This run uses the ASAP7 PDK with modified .lib files. The gates' delay, capacitance and power values were changed, so the results differ from those of the original ASAP7. The other PDK files (.lef, .gds, wire RC) are unchanged.

## src/rtl/irq_pending_reg.sv

```systemverilog
// irq_pending_reg: rising-edge capture of 8 request lines into sticky, maskable pending bits
// with per-line overflow flags. Define IRQ_SYNC_EN to add a 2-flop synchronizer on req_in.
module irq_pending_reg (
   input  logic       clk,
   input  logic       rst_n,
   input  logic [7:0] req_in,
   input  logic       mask_we,
   input  logic [7:0] mask_in,
   input  logic       ack,
   input  logic [2:0] ack_idx,
   output logic [7:0] pend_out,
   output logic       any_pend,
   output logic [3:0] pend_cnt,
   output logic [7:0] ovf_out
);
   localparam int unsigned NL = 8;
   localparam int unsigned CW = 4;

   logic [NL-1:0] req_s;
   logic [NL-1:0] req_q;
   logic [NL-1:0] pending;
   logic [NL-1:0] mask;
   logic [NL-1:0] ovf;
   logic [NL-1:0] rise;
   logic [NL-1:0] ack_vec;
   logic [NL-1:0] ack_clr;
   logic [NL-1:0] ovf_set;
   logic [NL-1:0] pending_nxt;
   logic [NL-1:0] ovf_nxt;

`ifdef IRQ_SYNC_EN
   logic [NL-1:0] sync_1;
   logic [NL-1:0] sync_2;

   always_ff @(posedge clk or negedge rst_n) begin
      if (!rst_n) begin
         sync_1 <= '0;
         sync_2 <= '0;
      end else begin
         sync_1 <= req_in;
         sync_2 <= sync_1;
      end
   end

   assign req_s = sync_2;
`else
   assign req_s = req_in;
`endif

   // A new event beats a same-cycle ack of its line; ack only takes effect without an edge.
   always_comb begin
      rise        = req_s & ~req_q;
      ack_vec     = ack ? (NL'(1) << ack_idx) : '0;
      ack_clr     = ack_vec & ~rise;
      ovf_set     = rise & pending & ~ack_vec;
      pending_nxt = (pending | rise) & ~ack_clr;
      ovf_nxt     = (ovf | ovf_set) & ~ack_clr;
   end

   always_ff @(posedge clk or negedge rst_n) begin
      if (!rst_n) begin
         req_q   <= '0;
         pending <= '0;
         mask    <= '0;
         ovf     <= '0;
      end else begin
         req_q   <= req_s;
         pending <= pending_nxt;
         ovf     <= ovf_nxt;
         if (mask_we) begin
            mask <= mask_in;
         end
      end
   end

   assign pend_out = pending & mask;
   assign any_pend = |pend_out;
   assign ovf_out  = ovf;

   always_comb begin
      pend_cnt = '0;
      for (int i = 0; i < NL; i++) begin
         pend_cnt = pend_cnt + CW'(pend_out[i]);
      end
   end
endmodule

```

## config.mk

```make
export PLATFORM = asap7
export DESIGN_NAME = irq_pending_reg
export DESIGN_NICKNAME = d
export VERILOG_FILES = /design/src/rtl/irq_pending_reg.sv
export SDC_FILE = /design/constraint.sdc
export NUM_CORES = 1
export LEC_CHECK = 0
export BC_NLDM_LIB_FILES = /design/modified/asap7sc7p5t_AO_RVT_FF_nldm_211120.lib /design/modified/asap7sc7p5t_INVBUF_RVT_FF_nldm_220122.lib /design/modified/asap7sc7p5t_OA_RVT_FF_nldm_211120.lib /design/modified/asap7sc7p5t_SIMPLE_RVT_FF_nldm_211120.lib /design/modified/asap7sc7p5t_SEQ_RVT_FF_nldm_220123.lib
export BUFFER_PORTS_ARGS = -buffer_cell BUFx2_ASAP7_75t_R
export CELL_PAD_IN_SITES_DETAIL_PLACEMENT = 0
export CELL_PAD_IN_SITES_GLOBAL_PLACEMENT = 1
export CORE_MARGIN = 1
export CORE_UTILIZATION = 46
export CORNER = BC
export CTS_CLUSTER_SIZE = 14
export DETAILED_ROUTE_END_ITERATION = 10
export MAX_ROUTING_LAYER = M5
export PLACE_DENSITY_LB_ADDON = 0.2
export SLEW_MARGIN = 15
export SYNTH_ARGS = -nofsm -noshare
export SYNTH_HDL_FRONTEND = slang
export SYNTH_SLANG_ARGS = --single-unit
```

## constraint.sdc

```tcl
# times in ps, capacitances in fF
create_clock -name clk -period 1120 [get_ports clk]
set_input_delay 56 -clock clk [delete_from_list [all_inputs] [get_ports clk]]
set_output_delay 56 -clock clk [all_outputs]
set_load 1 [all_outputs]
```

## asap7_excerpts/config.mk

```make
# From asap7/config.mk (excerpt)
# The design's config.mk overrides what is set with ?=.
export DONT_USE_CELLS          = *x1p*_ASAP7* *xp*_ASAP7*
export DONT_USE_CELLS          += SDF* ICG*
export MIN_ROUTING_LAYER       ?= M2
export MIN_CLK_ROUTING_LAYER   ?= M4
export MAX_ROUTING_LAYER       ?= M7
```

## asap7_excerpts/tech.lef

```lef
# From asap7/lef/asap7_tech_1x_201209.lef (excerpt)
LAYER M2
  TYPE ROUTING ;
  DIRECTION HORIZONTAL ;
  WIDTH 0.018 ;
  PITCH 0.045 0.036 ;
END M2
LAYER M3
  TYPE ROUTING ;
  DIRECTION VERTICAL ;
  PITCH 0.036 ;
  WIDTH 0.018 ;
END M3
LAYER M4
  TYPE ROUTING ;
  DIRECTION HORIZONTAL ;
  PITCH 0.048 ;
  WIDTH 0.024 ;
END M4
LAYER M5
  TYPE ROUTING ;
  DIRECTION VERTICAL ;
  PITCH 0.048 ;
  WIDTH 0.024 ;
END M5
LAYER M6
  TYPE ROUTING ;
  DIRECTION HORIZONTAL ;
  PITCH 0.064 ;
  WIDTH 0.032 ;
END M6
LAYER M7
  TYPE ROUTING ;
  DIRECTION VERTICAL ;
  PITCH 0.064 ;
  WIDTH 0.032 ;
  TYPE ROUTING ;
  DIRECTION VERTICAL ;
END M7
# From asap7/lef/asap7sc7p5t_28_R_1x_220121a.lef (excerpt)
SITE asap7sc7p5t
  CLASS CORE ;
  SIZE 0.054 BY 0.270 ;
END asap7sc7p5t
```

## asap7_excerpts/setRC.tcl

```tcl
# From asap7/setRC.tcl (excerpt)
# kohm/um and fF/um, for estimates until the routed wires are extracted.
set_layer_rc -layer M2 -resistance 4.62311E-02 -capacitance 1.84542E-01
set_layer_rc -layer M3 -resistance 3.63251E-02 -capacitance 1.53955E-01
set_layer_rc -layer M4 -resistance 2.03083E-02 -capacitance 1.89434E-01
set_layer_rc -layer M5 -resistance 1.93005E-02 -capacitance 1.71593E-01
set_layer_rc -layer M6 -resistance 1.18619E-02 -capacitance 1.76146E-01
set_layer_rc -layer M7 -resistance 1.25311E-02 -capacitance 1.47030E-01
set_wire_rc -signal -resistance 3.23151E-02 -capacitance 1.73323E-01
set_wire_rc -clock -resistance 5.13971E-02 -capacitance 1.44549E-01
```

## asap7_excerpts/modified/cells.lib

```liberty
/* Modified .lib (not the original ASAP7 values) */
/* Excerpt of the modified library that the flow read. It holds, for a selection of cell families,
   the type with the most instances after synthesis (run 1). It also covers part of the worst setup
   path after synthesis (run 1). Some of that path's arcs have their delay table, with only the
   index points near the path's slews and loads. Of an arc's conditions, only those that set its
   delay on the path are kept. Further tables are examples, with their first few index points only.
   Units and nominal conditions, the same in each file, are given once. Other cells, attributes and
   tables are omitted. */
/* /design/modified/asap7sc7p5t_AO_RVT_FF_nldm_211120.lib (modified) */
library (asap7sc7p5t_AO_RVT_FF_nldm_211120) {
  delay_model : table_lookup;
  capacitive_load_unit (1,ff);
  leakage_power_unit : "1pW";
  time_unit : "1ps";
  voltage_unit : "1V";
  nom_voltage : 0.77;
  lu_table_template (delay_template_7x7_x1) {
    variable_1 : input_net_transition;
    variable_2 : total_output_net_capacitance;
  }
  cell (AO21x1_ASAP7_75t_R) {
    area : 0.08748;
    leakage_power () {
      value : 30.3456;
    }
    pin (Y) {
      direction : output;
      function : "(A1 * A2) + (B)";
      max_capacitance : 46.08;
      timing () {
        related_pin : "A1";
        timing_sense : positive_unate;
        timing_type : combinational;
        cell_rise (delay_template_7x7_x1) {
          index_1 ("5, 10");
          index_2 ("0.72, 1.44");
          values ( \
            "21.7807, 25.7988", \
            "23.3316, 27.3562" \
          );
        }
      }
    }
    pin (A1) {
      direction : input;
      capacitance : 0.861811;
      rise_capacitance : 0.861811;
      fall_capacitance : 0.85012;
    }
    pin (A2) {
      direction : input;
      capacitance : 0.8815;
      rise_capacitance : 0.8815;
      fall_capacitance : 0.881261;
    }
    pin (B) {
      direction : input;
      capacitance : 0.881904;
      rise_capacitance : 0.871277;
      fall_capacitance : 0.881904;
    }
  }
}
/* /design/modified/asap7sc7p5t_INVBUF_RVT_FF_nldm_220122.lib (modified) */
library (asap7sc7p5t_INVBUF_RVT_FF_nldm_211120) {
  lu_table_template (delay_template_7x7_x1) {
    variable_1 : input_net_transition;
    variable_2 : total_output_net_capacitance;
  }
  power_lut_template (power_template_7x7_x1) {
    variable_1 : input_transition_time;
    variable_2 : total_output_net_capacitance;
  }
  cell (BUFx2_ASAP7_75t_R) {
    area : 0.0729;
    leakage_power () {
      value : 64.3642;
    }
    pin (Y) {
      direction : output;
      function : "A";
      max_capacitance : 92.16;
      timing () {
        related_pin : "A";
        timing_sense : positive_unate;
        timing_type : combinational;
        cell_rise (delay_template_7x7_x1) {
          index_1 ("5, 10");
          index_2 ("1.44, 2.88, 5.76");
          values ( \
            "17.8379, 21.0527, 26.7532", \
            "19.9812, 23.1878, 28.8918" \
          );
        }
      }
    }
    pin (A) {
      direction : input;
      capacitance : 0.594353;
      rise_capacitance : 0.594353;
      fall_capacitance : 0.594007;
    }
  }
  cell (INVx1_ASAP7_75t_R) {
    area : 0.04374;
    leakage_power () {
      value : 22.8313;
    }
    pin (Y) {
      direction : output;
      function : "!A";
      max_capacitance : 46.08;
      timing () {
        related_pin : "A";
        timing_sense : negative_unate;
        timing_type : combinational;
        cell_fall (delay_template_7x7_x1) {
          index_1 ("20, 40, 80");
          index_2 ("1.44, 2.88");
          values ( \
            "13.0051, 18.3794", \
            "16.6614, 23.9287", \
            "21.152, 30.7469" \
          );
        }
      }
      internal_power () {
        related_pin : "A";
        rise_power (power_template_7x7_x1) {
          index_1 ("5, 10, 20");
          index_2 ("0.72, 1.44, 2.88");
          values ( \
            "0.107719, 0.11094, 0.113584", \
            "0.103715, 0.105653, 0.107616", \
            "0.105113, 0.105871, 0.106503" \
          );
        }
      }
    }
    pin (A) {
      direction : input;
      capacitance : 0.840971;
      rise_capacitance : 0.840924;
      fall_capacitance : 0.840971;
    }
  }
}
/* /design/modified/asap7sc7p5t_OA_RVT_FF_nldm_211120.lib (modified) */
library (asap7sc7p5t_OA_RVT_FF_nldm_211120) {
  lu_table_template (delay_template_7x7_x1) {
    variable_1 : input_net_transition;
    variable_2 : total_output_net_capacitance;
  }
  cell (OAI21x1_ASAP7_75t_R) {
    area : 0.11664;
    leakage_power () {
      value : 54.9448;
    }
    pin (Y) {
      direction : output;
      function : "(!A1 * !A2) + (!B)";
      max_capacitance : 46.08;
      timing () {
        related_pin : "A1";
        timing_sense : negative_unate;
        timing_type : combinational;
        cell_rise (delay_template_7x7_x1) {
          index_1 ("5, 10, 20");
          index_2 ("0.72, 1.44");
          values ( \
            "15.4769, 19.3663", \
            "18.5329, 22.3613", \
            "23.6331, 28.3682" \
          );
        }
      }
    }
    pin (A1) {
      direction : input;
      capacitance : 1.37552;
      rise_capacitance : 1.37552;
      fall_capacitance : 1.35966;
    }
    pin (A2) {
      direction : input;
      capacitance : 1.1976;
      rise_capacitance : 1.19615;
      fall_capacitance : 1.1976;
    }
    pin (B) {
      direction : input;
      capacitance : 1.53057;
      rise_capacitance : 1.52988;
      fall_capacitance : 1.53057;
    }
  }
}
/* /design/modified/asap7sc7p5t_SIMPLE_RVT_FF_nldm_211120.lib (modified) */
library (asap7sc7p5t_SIMPLE_RVT_FF_nldm_250407) {
  lu_table_template (delay_template_7x7) {
    variable_1 : input_net_transition;
    variable_2 : total_output_net_capacitance;
  }
  power_lut_template (power_template_7x7) {
    variable_1 : input_transition_time;
    variable_2 : total_output_net_capacitance;
  }
  cell (AND4x1_ASAP7_75t_R) {
    area : 0.10206;
    cell_leakage_power : 40.7688;
    leakage_power () {
      value : 40.7688;
    }
    pin (Y) {
      direction : output;
      function : "(A * B * C * D)";
      max_capacitance : 46.08;
      timing () {
        related_pin : "A";
        timing_sense : positive_unate;
        timing_type : combinational;
        cell_rise (delay_template_7x7) {
          index_1 ("5, 10");
          index_2 ("0.72, 1.44");
          values ( \
            "27.4094, 31.5642", \
            "29.0763, 33.2293" \
          );
        }
      }
    }
    pin (A) {
      direction : input;
      capacitance : 0.887747;
      rise_capacitance : 0.886124;
      fall_capacitance : 0.887747;
    }
    pin (B) {
      direction : input;
      capacitance : 0.82871;
      rise_capacitance : 0.82871;
      fall_capacitance : 0.814477;
    }
    pin (C) {
      direction : input;
      capacitance : 0.82635;
      rise_capacitance : 0.82635;
      fall_capacitance : 0.810853;
    }
    pin (D) {
      direction : input;
      capacitance : 0.850576;
      rise_capacitance : 0.850576;
      fall_capacitance : 0.834095;
    }
  }
  cell (FAx1_ASAP7_75t_R) {
    area : 0.20412;
    cell_leakage_power : 66.8978;
    leakage_power () {
      value : 66.8978;
    }
    pin (CON) {
      direction : output;
      function : "(!A * !B) + (!A * !CI) + (!B * !CI)";
      max_capacitance : 46.08;
      timing () {
        related_pin : "CI";
        timing_sense : negative_unate;
        timing_type : combinational;
        when : "(!A * B)";
        cell_rise (delay_template_7x7) {
          index_1 ("20, 40");
          index_2 ("1.44, 2.88, 5.76");
          values ( \
            "26.0273, 35.1112, 53.0058", \
            "33.0434, 42.6676, 60.5705" \
          );
        }
      }
    }
    pin (SN) {
      direction : output;
      function : "(A * B * !CI) + (A * !B * CI) + (!A * B * CI) + (!A * !B * !CI)";
      max_capacitance : 46.08;
    }
    pin (A) {
      direction : input;
      capacitance : 2.4928;
      rise_capacitance : 2.4928;
      fall_capacitance : 2.49051;
    }
    pin (B) {
      direction : input;
      capacitance : 2.73522;
      rise_capacitance : 2.73123;
      fall_capacitance : 2.73522;
    }
    pin (CI) {
      direction : input;
      capacitance : 2.01457;
      rise_capacitance : 2.01183;
      fall_capacitance : 2.01457;
    }
  }
  cell (NAND2x1_ASAP7_75t_R) {
    area : 0.08748;
    cell_leakage_power : 38.7021;
    leakage_power () {
      value : 38.7021;
    }
    pin (Y) {
      direction : output;
      function : "(!A) + (!B)";
      max_capacitance : 46.08;
      timing () {
        related_pin : "A";
        timing_sense : negative_unate;
        timing_type : combinational;
        cell_rise (delay_template_7x7) {
          index_1 ("5, 10, 20");
          index_2 ("0.72, 1.44");
          values ( \
            "12.7957, 16.0994", \
            "15.5001, 18.8235", \
            "20.2856, 24.24" \
          );
        }
      }
    }
    pin (A) {
      direction : input;
      capacitance : 1.15451;
      rise_capacitance : 1.15451;
      fall_capacitance : 1.11848;
    }
    pin (B) {
      direction : input;
      capacitance : 1.15619;
      rise_capacitance : 1.15447;
      fall_capacitance : 1.15619;
    }
  }
  cell (NOR2x1_ASAP7_75t_R) {
    area : 0.08748;
    cell_leakage_power : 30.2761;
    leakage_power () {
      value : 30.2761;
    }
    pin (Y) {
      direction : output;
      function : "(!A * !B)";
      max_capacitance : 46.08;
      timing () {
        related_pin : "B";
        timing_sense : negative_unate;
        timing_type : combinational;
        cell_rise (delay_template_7x7) {
          index_1 ("20, 40, 80");
          index_2 ("1.44, 2.88");
          values ( \
            "23.2099, 31.9184", \
            "29.4563, 40.8273", \
            "37.6921, 52.7036" \
          );
        }
      }
      internal_power () {
        related_pin : "B";
        rise_power (power_template_7x7) {
          index_1 ("5, 10");
          index_2 ("0.72, 1.44, 2.88");
          values ( \
            "0.541983, 0.554508, 0.564582", \
            "0.528057, 0.538444, 0.552133" \
          );
        }
      }
    }
    pin (A) {
      direction : input;
      capacitance : 1.30733;
      rise_capacitance : 1.2633;
      fall_capacitance : 1.30733;
    }
    pin (B) {
      direction : input;
      capacitance : 1.32503;
      rise_capacitance : 1.32503;
      fall_capacitance : 1.32268;
    }
  }
  cell (OR5x1_ASAP7_75t_R) {
    area : 0.11664;
    cell_leakage_power : 45.3764;
    leakage_power () {
      value : 45.3764;
    }
    pin (Y) {
      direction : output;
      function : "(A) + (B) + (C) + (D) + (E)";
      max_capacitance : 46.08;
      timing () {
        related_pin : "A";
        timing_sense : positive_unate;
        timing_type : combinational;
        cell_rise (delay_template_7x7) {
          index_1 ("5, 10, 20");
          index_2 ("0.72, 1.44");
          values ( \
            "24.8698, 29.3132", \
            "28.0212, 32.464", \
            "33.2343, 37.7247" \
          );
        }
      }
    }
    pin (A) {
      direction : input;
      capacitance : 0.544646;
      rise_capacitance : 0.544646;
      fall_capacitance : 0.542819;
    }
    pin (B) {
      direction : input;
      capacitance : 0.501579;
      rise_capacitance : 0.490641;
      fall_capacitance : 0.501579;
    }
    pin (C) {
      direction : input;
      capacitance : 0.499655;
      rise_capacitance : 0.488186;
      fall_capacitance : 0.499655;
    }
    pin (D) {
      direction : input;
      capacitance : 0.500045;
      rise_capacitance : 0.487685;
      fall_capacitance : 0.500045;
    }
    pin (E) {
      direction : input;
      capacitance : 0.539183;
      rise_capacitance : 0.526036;
      fall_capacitance : 0.539183;
    }
  }
  cell (TIEHIx1_ASAP7_75t_R) {
    area : 0.04374;
    cell_leakage_power : 0.579447;
    leakage_power () {
      value : 0.579447;
    }
    pin (H) {
      direction : output;
      function : "1";
    }
  }
  cell (XNOR2x2_ASAP7_75t_R) {
    area : 0.16038;
    cell_leakage_power : 61.746;
    leakage_power () {
      value : 61.746;
    }
    pin (Y) {
      direction : output;
      function : "(A * B) + (!A * !B)";
      max_capacitance : 92.16;
    }
    pin (A) {
      direction : input;
      capacitance : 1.22293;
      rise_capacitance : 1.21569;
      fall_capacitance : 1.22293;
    }
    pin (B) {
      direction : input;
      capacitance : 1.1462;
      rise_capacitance : 1.1462;
      fall_capacitance : 1.03759;
    }
  }
  cell (XOR2x2_ASAP7_75t_R) {
    area : 0.16038;
    pin (Y) {
      direction : output;
      function : "(A * !B) + (!A * B)";
      max_capacitance : 92.16;
      timing () {
        related_pin : "A";
        timing_sense : non_unate;
        timing_type : combinational;
        cell_rise (delay_template_7x7) {
          index_1 ("10, 20, 40, 80");
          index_2 ("1.44, 2.88");
          values ( \
            "50.6725, 56.0134", \
            "55.936, 61.2814", \
            "63.7189, 69.022", \
            "75.1346, 80.4521" \
          );
        }
      }
    }
    pin (A) {
      direction : input;
      capacitance : 1.12528;
      rise_capacitance : 1.03815;
      fall_capacitance : 1.12528;
    }
    pin (B) {
      direction : input;
      capacitance : 1.22237;
      rise_capacitance : 1.22237;
      fall_capacitance : 1.21498;
    }
  }
}
/* /design/modified/asap7sc7p5t_SEQ_RVT_FF_nldm_220123.lib (modified) */
library (asap7sc7p5t_SEQ_RVT_FF_nldm_220123) {
  lu_table_template (delay_template_7x7) {
    variable_1 : input_net_transition;
    variable_2 : total_output_net_capacitance;
  }
  power_lut_template (passive_power_template_7x1) {
    variable_1 : input_transition_time;
  }
  cell (DFFASRHQNx1_ASAP7_75t_R) {
    area : 0.37908;
    leakage_power () {
      value : 95.3355;
    }
    pin (QN) {
      direction : output;
      function : "IQN";
      max_capacitance : 46.08;
      timing () {
        related_pin : "CLK";
        timing_sense : non_unate;
        timing_type : rising_edge;
        cell_fall (delay_template_7x7) {
          index_1 ("5, 10, 20");
          index_2 ("2.88, 5.76");
          values ( \
            "73.4079, 88.5321", \
            "75.8224, 90.9421", \
            "80.2256, 95.3461" \
          );
        }
      }
    }
    pin (CLK) {
      direction : input;
      capacitance : 0.593719;
      rise_capacitance : 0.593719;
      fall_capacitance : 0.59349;
      internal_power () {
        when : "(!D * !RESETN * !SETN * !QN)";
        rise_power (passive_power_template_7x1) {
          index_1 ("5, 10");
          values ( \
            "0.371295, 0.365923" \
          );
        }
      }
    }
    pin (D) {
      direction : input;
      capacitance : 0.735646;
      rise_capacitance : 0.735646;
      fall_capacitance : 0.732203;
    }
    pin (RESETN) {
      direction : input;
      capacitance : 0.947433;
      rise_capacitance : 0.947433;
      fall_capacitance : 0.944358;
    }
    pin (SETN) {
      direction : input;
      capacitance : 1.37406;
      rise_capacitance : 1.37129;
      fall_capacitance : 1.37406;
    }
    ff (IQN,IQNN) {
      clear : "!SETN";
      clocked_on : "CLK";
      next_state : "!D";
      preset : "!RESETN";
    }
  }
}
```

The following results are with the modified .lib, not the original.
Use of the excerpt's cells after synthesis (run 1)
{"cell_type": "DFFASRHQNx1", "n": 32, "total_area_um2": 12.131}
{"cell_type": "INVx1", "n": 28, "total_area_um2": 1.225}
{"cell_type": "NOR2x1", "n": 12, "total_area_um2": 1.050}
{"cell_type": "NAND2x1", "n": 8, "total_area_um2": 0.700}
{"cell_type": "OAI21x1", "n": 7, "total_area_um2": 0.816}
{"cell_type": "AND4x1", "n": 6, "total_area_um2": 0.612}
{"cell_type": "AO21x1", "n": 6, "total_area_um2": 0.525}
{"cell_type": "FAx1", "n": 4, "total_area_um2": 0.816}
{"cell_type": "BUFx2", "n": 4, "total_area_um2": 0.292}
{"cell_type": "XNOR2x2", "n": 2, "total_area_um2": 0.321}
{"cell_type": "XOR2x2", "n": 1, "total_area_um2": 0.160}
{"cell_type": "OR5x1", "n": 1, "total_area_um2": 0.117}
{"cell_type": "TIEHIx1", "n": 1, "total_area_um2": 0.044}
{"cell_type": "types not in the excerpt (8)", "n": 28, "total_area_um2": 3.310}
{"cell_type": "total", "n": 140, "total_area_um2": 22.118}

Cell delays on the worst setup path before layout (run 1)
No wires, ideal clock.
{"block": "synth_launch", "path_type": "reg-to-output", "launch_clock_arrival_ps": 0.0}
{"cell_type": "DFFASRHQNx1", "pins": "CLK to QN", "edges": "rise to fall", "input_transition_ps": 0.0, "fanout": 3, "output_load_fF": 3.37, "cell_delay_ps": 73.6}
{"cell_type": "NOR2x1", "pins": "B to Y", "edges": "fall to rise", "input_transition_ps": 45.8, "fanout": 3, "output_load_fF": 2.33, "cell_delay_ps": 38.0}
{"cell_type": "INVx1", "pins": "A to Y", "edges": "rise to fall", "input_transition_ps": 50.0, "fanout": 1, "output_load_fF": 2.74, "cell_delay_ps": 24.8}
{"cell_type": "FAx1", "pins": "B to CON", "edges": "fall to rise", "input_transition_ps": 31.1, "fanout": 2, "output_load_fF": 2.10, "cell_delay_ps": 35.7}
{"cell_type": "FAx1", "pins": "CON to SN", "edges": "rise to fall", "input_transition_ps": 50.0, "fanout": 1, "output_load_fF": 0.84, "cell_delay_ps": 18.3}
{"cell_type": "INVx1", "pins": "A to Y", "edges": "fall to rise", "input_transition_ps": 29.3, "fanout": 1, "output_load_fF": 2.73, "cell_delay_ps": 23.1}
{"cell_type": "FAx1", "pins": "B to CON", "edges": "rise to fall", "input_transition_ps": 29.4, "fanout": 2, "output_load_fF": 1.72, "cell_delay_ps": 27.6}
{"cell_type": "FAx1", "pins": "CON to SN", "edges": "fall to rise", "input_transition_ps": 35.1, "fanout": 1, "output_load_fF": 0.84, "cell_delay_ps": 19.5}
{"cell_type": "INVx1", "pins": "A to Y", "edges": "rise to fall", "input_transition_ps": 36.0, "fanout": 1, "output_load_fF": 2.01, "cell_delay_ps": 18.7}
{"cell_type": "FAx1", "pins": "CI to CON", "edges": "fall to rise", "input_transition_ps": 23.1, "fanout": 2, "output_load_fF": 1.67, "cell_delay_ps": 28.5}
{"cell_type": "INVx1", "pins": "A to Y", "edges": "rise to fall", "input_transition_ps": 44.8, "fanout": 1, "output_load_fF": 2.49, "cell_delay_ps": 22.7}
{"cell_type": "FAx1", "pins": "A to CON", "edges": "fall to rise", "input_transition_ps": 28.2, "fanout": 1, "output_load_fF": 1.04, "cell_delay_ps": 25.2}
{"cell_type": "XOR2x2", "pins": "A to Y", "edges": "rise to rise", "input_transition_ps": 37.3, "fanout": 1, "output_load_fF": 1.00, "cell_delay_ps": 61.0}
{"block": "synth_path_end", "t_arrival_ps": 416.8, "required_time_ps": 1064.0, "setup_slack_ps": 647.2}

The following results are with the modified .lib, not the original.
==> results of run 1 <==
==> registers in the layout, summed over array words and instances, names as in the netlist <==
register and cells:
req_q 8, mask 8, pending 8, ovf_out 8
==> how the worst max path moves through the flow <==
stage | slack, ps | endpoint | cells past startpoint | start
6_report | 546 | pend_cnt[2] | 11 | pending[5]
5_1_grt | 522 | pend_cnt[2] | 11 | pending[5]
4_1_cts | 545 | pend_cnt[2] | 11 | pending[5]
3_5_place_dp | 614 | pend_cnt[2] | 11 | pending[5]
3_3_place_gp | 626 | pend_cnt[2] | 11 | pending[5]
2_1_floorplan | 647 | pend_cnt[2] | 10 | pending[5]
==> layout by cell type, fill, tap and decap left out, drive strengths merged, types with 2 or more instances in the layout <==
cell type	instances
AND3	4
AND4	6
AO21	6
AO22	3
AO32	3
BUF	59
DFFASRHQN	32
FA	4
INV	28
NAND2	8
NOR2	16
OA21	7
OAI21	7
OAI22	5
TIEHI	32
XNOR2	2
==> metal layers <==
layer	GRT usage	vias up	wire (um)
M5	0.02802	0	23
M3	0.1339	81	193
M4	0.02623	25	30
M6	-	0	0
M7	-	-	0
M2	0.1400	819	145
M1	-	582	-
==> through the flow <==
step                hold slack (ps)  instances
finish                        10.13        276
global route                  6.483        276
CTS                           9.236        276
detailed placement            58.86        260
global placement              58.81        260
floorplan                     29.46        171
==> power by group through the flow <==
stage | clock network (mW) | logic (mW) | registers (mW)
3_5_place_dp | 0 | 0.0317 | 0.0505
3_3_place_gp | 0 | 0.0311 | 0.0504
4_1_cts | 0.0235 | 0.0322 | 0.0493
2_1_floorplan | 0 | 0.0224 | 0.0500
6_report | 0.0230 | 0.0320 | 0.0493
5_1_grt | 0.0246 | 0.0337 | 0.0496
==> cell type report <==
cell class | count | area share
inverters | 28 | 0.04225
clock buffers | 8 | 0.02163
tie cells | 32 | 0.04829
flip-flops and latches | 32 | 0.4185
multi-input cells | 75 | 0.2907
well taps | 50 | 0.05030
repair buffers | 51 | 0.1283
==> kinds of logic after synthesis <==
| family | count (synthesis) | share of synthesized area |
|---|---|---|
| compound gates | 31 | 0.1595 |
| simple gates | 37 | 0.1628 |
| buf+inv | 32 | 0.06856 |
| other cells | 1 | 0.001978 |
| flops | 32 | 0.5485 |
| fa+ha+maj | 4 | 0.03691 |
| xor+xnor | 3 | 0.02175 |
==> worst max-delay path: cells and delay by family (launching register included) <==
family	cells	cell delay (ps)
adders and majority gates	4	164
buffers and inverters	5	112
DFF	1	88
and+or+nand+nor	1	37
xor gates and xnor gates	1	60
==> flow_metrics.tcl, run 1 <==
set metrics [dict create \
    vias 1507 \
    clkTransAtPathRegs_ps 34 \
    regArea_sq_um 12.13 \
    crit_type "flop to primary output" \
    yosysSeqAreaShare 0.5485 \
    drt_first_pass_iters 2 \
    pwr-share-seq 0.473 \
    fin_skew_ps 3.898 \
    fin_setup_tns_ps 0 \
    grt_overflow 0 \
    ant_nets 0 \
    post-route-period-util 0.5121 \
    rows 25 \
    root_buffer "BUFx2" \
    multi_input_area_sq_um 8.427 \
    hpwlAfterDp_um 322 \
    synth_top_area_cell "DFFASRHQNx1" \
    startpoint_type "flop" \
    r2r_start "req_q[3]" \
    die_y_um 8.934 \
    swShare 0.3663 \
    slowest_delay_ps 88 \
    cts.htree.levels 2 \
    p_int_mw 0.06605 \
    p_per_area_nw_per_um2 3597 \
    synth_cell_types 21 \
    postCtsResizedCells 0 \
    drt_iter0_markers 38 \
    r2r_slack_ps 918 \
    crit_path_end_kind "primary output" \
    placed_area_sq_um 27.77 \
    hold_class "input port to flop" \
    cts_tree "built" \
    areaGrowthSynthToFinish_pct 31.05 \
    setup_viol 0 \
    min_from "req_in[5]" \
    clk_latency_ps 53 \
    power_mw 0.1042 \
    maxSlewHeadroom 0.4877 \
    gp_routability_congestion 0.5997 \
    synth.area.top_cells "DFFASRHQNx1 55%, INVx1 5.5%, NOR2x1 4.7%" \
    grt_max_degree 33 \
    layout-drive-gt1-share 0.3274 \
    place_ws_ps 614.4 \
    syn_area_per_cell_sq_um 0.1580 \
    ys.flop_type "DFFASRHQNx1" \
    finalWorstSetupSlack_ps 546.4 \
    core_sq_um 46.29 \
    cp_max_fo 3 \
    holdPathStages 2 \
    yosysWarnings 1 \
    critPathRequiredTime_ps 1064 \
    async_flop_share 1.000 \
    p_sw_mw 0.03819 \
    syn-instance-count 140 \
    grt_pass1_wl_um 674 \
    portBuffers 43 \
    grt_setup_unrepaired "no" \
    via_per_inst 5.460 \
    routedWlPerCell_um 1.420 \
    io_pins 44 \
    fillers 248 \
    clock_sinks 32 \
    antenna_cells 0 \
    pwr-share-comb 0.307 \
    crit_slowest_cell "DFFASRHQNx1" \
    dieArea_sq_um 79.82 \
    holdBufCountCts 8 \
    ys_ff_latch 32 \
    path_cells "NOR2x1, INVx1, FAx1, INVx1, FAx1, INVx1, FAx1, INVx1, FAx1, XOR2x2, BUFx2" \
    die_w_um 8.934 \
    final_util 0.6261 \
    initial_core_util 0.4778 \
    min_period_ps 573.6 \
    netlist.area_leader.share 0.5485 \
    maxCapViolations 0 \
    critPathArrivalTime_ps 518 \
    numCtsBuffers 5 \
    grtUsageTotal 0.08718 \
    synthTopCellsByCount "32 x DFFASRHQNx1, 28 x INVx1, 12 x NOR2x1" \
    layout.nets 252 \
    clockPowerShare 0.221 \
    first_global_vias 1564 \
    drcViolationCount 0 \
    r2r_end "ovf_out[3]" \
    run_status "finished, final reports clean" \
    p_leak_nw 8.186 \
    peakVddDrop_v 0.0006298 \
    max_freq_ghz 1.744 \
    wirelength_um 392 \
    hold_violations 0 \
    slew_viol_final 0 \
    fin_area_sq_um 28.99 \
    tightest_slew_ps 163.9 \
    clk_path_buf_depth 2 \
    synth_area_sq_um 22.12 \
    worstHoldEndpoint "req_q[5]" \
    cts_setup_buffers 0 \
    r2r_cells 3 \
    post-synth-top-count-cell "DFFASRHQNx1" \
]
(Power assumes the default switching activity.)
==> run 2: changes to the inputs <==
--- a/config.mk
+++ b/config.mk
@@ -5,12 +5,13 @@
 export SDC_FILE = /design/constraint.sdc
 export NUM_CORES = 1
 export LEC_CHECK = 0
+export ABC_AREA = 1
 export BC_NLDM_LIB_FILES = /design/modified/asap7sc7p5t_AO_RVT_FF_nldm_211120.lib /design/modified/asap7sc7p5t_INVBUF_RVT_FF_nldm_220122.lib /design/modified/asap7sc7p5t_OA_RVT_FF_nldm_211120.lib /design/modified/asap7sc7p5t_SIMPLE_RVT_FF_nldm_211120.lib /design/modified/asap7sc7p5t_SEQ_RVT_FF_nldm_220123.lib
 export BUFFER_PORTS_ARGS = -buffer_cell BUFx2_ASAP7_75t_R
 export CELL_PAD_IN_SITES_DETAIL_PLACEMENT = 0
 export CELL_PAD_IN_SITES_GLOBAL_PLACEMENT = 1
 export CORE_MARGIN = 1
-export CORE_UTILIZATION = 46
+export CORE_UTILIZATION = 43
 export CORNER = BC
 export CTS_CLUSTER_SIZE = 14
 export DETAILED_ROUTE_END_ITERATION = 10
==> constraint.sdc (replaced) <==
# times in ps, capacitances in fF
create_clock -name clk -period 580 [get_ports clk]
set_input_delay 29 -clock clk [delete_from_list [all_inputs] [get_ports clk]]
set_output_delay 29 -clock clk [all_outputs]
set_load 1 [all_outputs]
The following results are with the modified .lib, not the original.
==> flow_metrics.tcl, run 2 <==
set metrics [dict create \
    run_status "finished, final reports clean" \
    fin_skew_ps 3.841 \
    areaGrowthSynthToFinish_pct 38.04 \
    grt_overflow 0 \
    clock_sinks 32 \
    mostFrequentLayoutCell "BUFx2" \
    crit_type "flop to primary output" \
    maxSlewHeadroom 0.4903 \
    ys_ff_latch 32 \
    crit_slowest_cell "DFFASRHQNx1" \
    layout-drive-gt1-share 0.3768 \
    grt_pass1_wl_um 697 \
    cts.htree.levels 2 \
    yosysSeqAreaShare 0.4976 \
    async_flop_share 1.000 \
    ys.flop_type "DFFASRHQNx1" \
    rows 27 \
    initial_core_util 0.4487 \
    peakVddDrop_v 0.001291 \
    vias 1709 \
    power_mw 0.2138 \
    cp_max_fo 3 \
    clk_latency_ps 54 \
    postCtsResizedCells 0 \
    post-synth-top-count-cell "DFFASRHQNx1" \
    antenna_cells 0 \
    critPathRequiredTime_ps 551 \
    syn-instance-count 167 \
    tightest_slew_ps 163.1 \
    cts_tree "built" \
    hold_class "input port to asynchronous set/reset pin" \
    p_per_area_nw_per_um2 6355 \
    hold_ws_ps 2.899 \
    drcViolationCount 0 \
    hpwlAfterDp_um 311.2 \
    most-common-layout-cells "80 x BUFx2, 32 x DFFASRHQNx1, 32 x TIEHIx1" \
    synth_cell_types 20 \
    slew_viol_final 0 \
    synth.area.top_cells "DFFASRHQNx1 50%, NAND2x1 9.0%, NAND3x1 6.6%" \
    slowest_delay_ps 82 \
    via_per_inst 5.056 \
    max_freq_ghz 1.809 \
    maxCapViolations 0 \
    grtUsageTotal 0.07929 \
    drt_first_pass_iters 3 \
    io_pins 44 \
    root_buffer "BUFx2" \
    synth_top_area_cell "DFFASRHQNx1" \
    fillers 325 \
    synth_area_sq_um 24.38 \
    clk_path_buf_depth 2 \
    netlist.area_leader.share 0.4976 \
    p_leak_nw 9.989 \
    portBuffers 43 \
    layout.nets 310 \
    clkTransAtPathRegs_ps 34 \
    wirelength_um 409 \
    post-route-period-util 0.9529 \
    dieArea_sq_um 90.80 \
    core_sq_um 54.33 \
    synthTopCellsByCount "32 x DFFASRHQNx1, 31 x INVx1, 25 x NAND2x1" \
    min_period_ps 552.7 \
    setup_viol 0 \
    routedWlPerCell_um 1.210 \
    first_global_vias 1677 \
    hold_violations 0 \
    grt_max_degree 33 \
    numCtsBuffers 5 \
    drt_iter0_markers 13 \
    ant_nets 0 \
    gp_routability_congestion 0.5820 \
    syn_area_per_cell_sq_um 0.1460 \
    path_cells "NOR2x1, INVx1, FAx1, INVx1, FAx1, INVx1, FAx1, INVx1, FAx1, OAI21x1, NAND2x1, BUFx2" \
    die_w_um 9.529 \
    startpoint_type "flop" \
    critPathArrivalTime_ps 524 \
    crit_path_end_kind "primary output" \
    yosysWarnings 1 \
    die_y_um 9.529 \
]
-- run 2: cell count changes after synthesis, sizes merged, moves of 2 or more --
cell,previous run,this run
NAND3,0,10
BUF,4,2
OAI22,5,1
XNOR2,2,0
NOR2,16,20
AO22,3,0
NAND2,8,26
AO21,6,16
AO32,3,0
INV,28,33
AND3,4,2
OA21,7,0
AND2,1,12
AND4,6,0
-- run 2: power by group --
part / switching (mW) / internal, mW / leakage [nW]
Clock: 0.0319 / 0.0122 / 0.271
Sequential: 0.00678 / 0.0885 / 1.96
Combinational: 0.0449 / 0.0295 / 7.76
Total: 0.0836 / 0.130 / 9.99
-- run 2: path summary, 6_finish.rpt --
kind                                  from     endpoint  slack [ps]  depth (start not counted)
max in group asynchronous            rst_n      mask[7]         537                          2
worst max-delay path            pending[3]  pend_cnt[2]          27                         12
min in group clk                 req_in[2]     req_q[2]           3                          3
worst min register to register  ovf_out[4]   ovf_out[4]          79                          3
worst min-delay path                 rst_n   ovf_out[1]           3                          2
worst max register to register  pending[1]   ovf_out[1]         389                          3
-- run 2: routing by layer --
layer	wire length, um	up-vias	GRT usage
M3	188	79	0.1168
M4	32	24	0.02297
M2	166	914	0.1354
M7	0	-	-
M5	22	0	0.02351
M1	-	692	-
M6	0	0	-
-- run 2: cells by family after synthesis --
| logic type | synth area share |
|---|---|
| compound gates | 0.09689 |
| xor+xnor | 0.007177 |
| fa+ha+maj | 0.03349 |
| buf+inv | 0.06758 |
| flops | 0.4976 |
| other cells | 0.001794 |
| simple gates | 0.2955 |
-- run 2: cell type report --
cell class | instances | area, sq um | area share
Timing Repair Buffer | 80 | 5.905 | 0.1755
Clock inverter | 2 | 0.1166 | 0.003466
Sequential cell | 32 | 12.13 | 0.3605
Inverter | 33 | 1.487 | 0.04419
Tie cell | 32 | 1.400 | 0.04159
Multi-Input combinational cell | 99 | 10.56 | 0.3137
Clock buffer | 6 | 0.4811 | 0.01430
Tap cell | 54 | 1.575 | 0.04679
-- run 2: stage by stage --
step                      std cells    util  instance area (sq um)  TNS, ps  worst slack (ps)
after floorplan                 198       -                  25.73        0             114.9
after global placement          293  0.5574                  30.28        0             87.81
after detailed placement        293  0.5574                  30.28        0             79.09
after CTS                       330  0.6074                  32.99        0             10.25
after global routing            338  0.6194                  33.65   -1.897            -1.897
final                           338  0.6194                  33.65        0             27.32
-- run 2: worst max-delay path, delay by kind of cell (launching register included) --
family                   cells  cell delay [ps]
buffers and inverters        5              116
AND/OR/NAND/NOR              2               63
AO/OA/AOI/OAI                1               32
flip-flops                   1               82
adder cells (fa/ha/maj)      4              176
-- run 2: timing repair --
item                                    CTS  global route
endpoints found under the setup margin    0             1
hold endpoints to repair                 48             3
setup buffers                             0             5
hold buffers                             29             3
==> run 3: changes to the inputs <==
--- a/config.mk
+++ b/config.mk
@@ -10,11 +10,13 @@
 export BUFFER_PORTS_ARGS = -buffer_cell BUFx2_ASAP7_75t_R
 export CELL_PAD_IN_SITES_DETAIL_PLACEMENT = 0
 export CELL_PAD_IN_SITES_GLOBAL_PLACEMENT = 1
+export CORE_ASPECT_RATIO = 2
 export CORE_MARGIN = 1
 export CORE_UTILIZATION = 43
 export CORNER = BC
 export CTS_CLUSTER_SIZE = 14
 export DETAILED_ROUTE_END_ITERATION = 10
+export HOLD_SLACK_MARGIN = 15.0
 export MAX_ROUTING_LAYER = M5
 export PLACE_DENSITY_LB_ADDON = 0.2
 export SLEW_MARGIN = 15
The following results are with the modified .lib, not the original.
==> flow_metrics.tcl, run 3 (same netlist as run 2, synthesis figures left out) <==
set metrics [dict create \
    run_status "finished, final reports clean" \
    grt_overflow 0 \
    crit_type "flop to primary output" \
    clk_path_buf_depth 2 \
    grt_setup_unrepaired "yes" \
    post-route-period-util 0.9498 \
    r2r_cells 3 \
    startpoint_type "flop" \
    portBuffers 43 \
    hold_violations 0 \
    peakVddDrop_v 0.002457 \
    vias 1721 \
    grtUsageTotal 0.08287 \
    clkTransAtPathRegs_ps 35 \
    grt_pass1_wl_um 744 \
    r2r_end "ovf_out[1]" \
    final_util 0.6434 \
    hold_class "input port to asynchronous set/reset pin" \
    r2r_start "pending[1]" \
    slew_viol_final 0 \
    fin_setup_tns_ps 0 \
    io_pins 44 \
    critPathRequiredTime_ps 551 \
    cts_tree "built" \
    fin_skew_ps 4.687 \
    maxCapViolations 0 \
    dpl.cell_count 317 \
    layout-drive-gt1-share 0.4158 \
    root_buffer "BUFx2" \
    r2r_slack_ps 388 \
    numCtsBuffers 5 \
    mostFrequentLayoutCell "BUFx2" \
    gp_routability_congestion 0.5360 \
    first_global_vias 1779 \
    layout.nets 329 \
    wirelength_um 438 \
    ant_nets 0 \
    hpwlAfterDp_um 335 \
    dieArea_sq_um 92.63 \
    maxSlewHeadroom 0.4775 \
    core_sq_um 55.72 \
    initial_core_util 0.4375 \
    cts.htree.levels 2 \
    max_freq_ghz 1.815 \
    tightest_slew_ps 167.2 \
    layout.cells.non_filler 381 \
    grt_max_degree 33 \
    via_per_inst 4.517 \
    clk_latency_ps 56 \
    rows 39 \
    most-common-layout-cells "96 x BUFx2, 32 x DFFASRHQNx1, 32 x TIEHIx1" \
    min_period_ps 550.9 \
    drt_iter0_markers 48 \
    antenna_cells 0 \
    critPathArrivalTime_ps 522 \
    setup_viol 0 \
    critPathLaunch "mask[3]" \
    cp_max_fo 3 \
    die_y_um 12.65 \
    clock_sinks 32 \
    p_per_area_nw_per_um2 6175 \
    drcViolationCount 0 \
    die_w_um 7.324 \
    areaGrowthSynthToFinish_pct 47.07 \
    routedWlPerCell_um 1.150 \
    crit_path_end_kind "primary output" \
    p_leak_nw 10.70 \
    drt_first_pass_iters 2 \
]
## run 3: cell count changes in the layout (fill, tap and decap cells not counted), sizes merged
cell and change:
BUF +20, INV -1
## run 3: how the worst max path moves through the flow
stage | endpoint | slack, ps | cells after the start
floorplan | pend_cnt[2] | 115 | 11
global placement | pend_cnt[2] | 88 | 12
detailed placement | pend_cnt[2] | 76 | 12
CTS | pend_cnt[2] | 3 | 12
global route | pend_cnt[2] | -4 | 12
finish | pend_cnt[2] | 29 | 12
## run 3: where the power goes
part           internal, mW  switching [mW]  total [mW]
Sequential           0.0885         0.00659      0.0951
Clock                0.0150          0.0321      0.0471
Combinational        0.0326          0.0466      0.0792
## run 3: worst max-delay path, stage by stage (launching register included)
cell and delay (ps):
DFFASRHQNx1 84, NOR2x1 38, INVx1 25, FAx1 60, INVx1 22, FAx1 44, INVx1 22, FAx1 30
INVx1 24, FAx1 39, OAI21x1 32, NAND2x1 22, BUFx3 22
## run 3: cell type report
class,count,area [sq um]
fillers,324,19.87
flip-flops and latches,32,12.13
multi-input cells,99,10.56
repair buffers,99,7.334
well taps,78,2.274
inverters,33,1.487
tie cells,32,1.400
clock buffers,7,0.5978
clock inverters,1,0.07290
## run 3: metrics by stage
step	total power [mW]	setup WS [ps]	hold WS, ps	area, sq um
final	0.2214	29.12	16.86	35.85
after global routing	0.2314	-4.453	17.06	35.85
after CTS	0.2189	3.063	15.03	34.86
after detailed placement	0.1676	75.66	30.95	30.98
after global placement	0.1672	87.73	30.74	30.98
after floorplan	0.1484	114.9	2.461	25.73
## run 3: repair_timing
item | in CTS | in global routing
setup buffers | 0 | 7
resized for setup | 0 | 1
endpoints found under the hold margin | 51 | 5
hold buffers | 44 | 5
setup endpoints to repair | 0 | 1
## run 3: routing by layer
layer	vias to the layer above	wire length (um)	GRT usage
M3	79	237	0.1390
M6	0	0	-
M4	21	37	0.02706
M1	730	-	-
M5	0	18	0.02893
M7	-	0	-
M2	891	144	0.1140
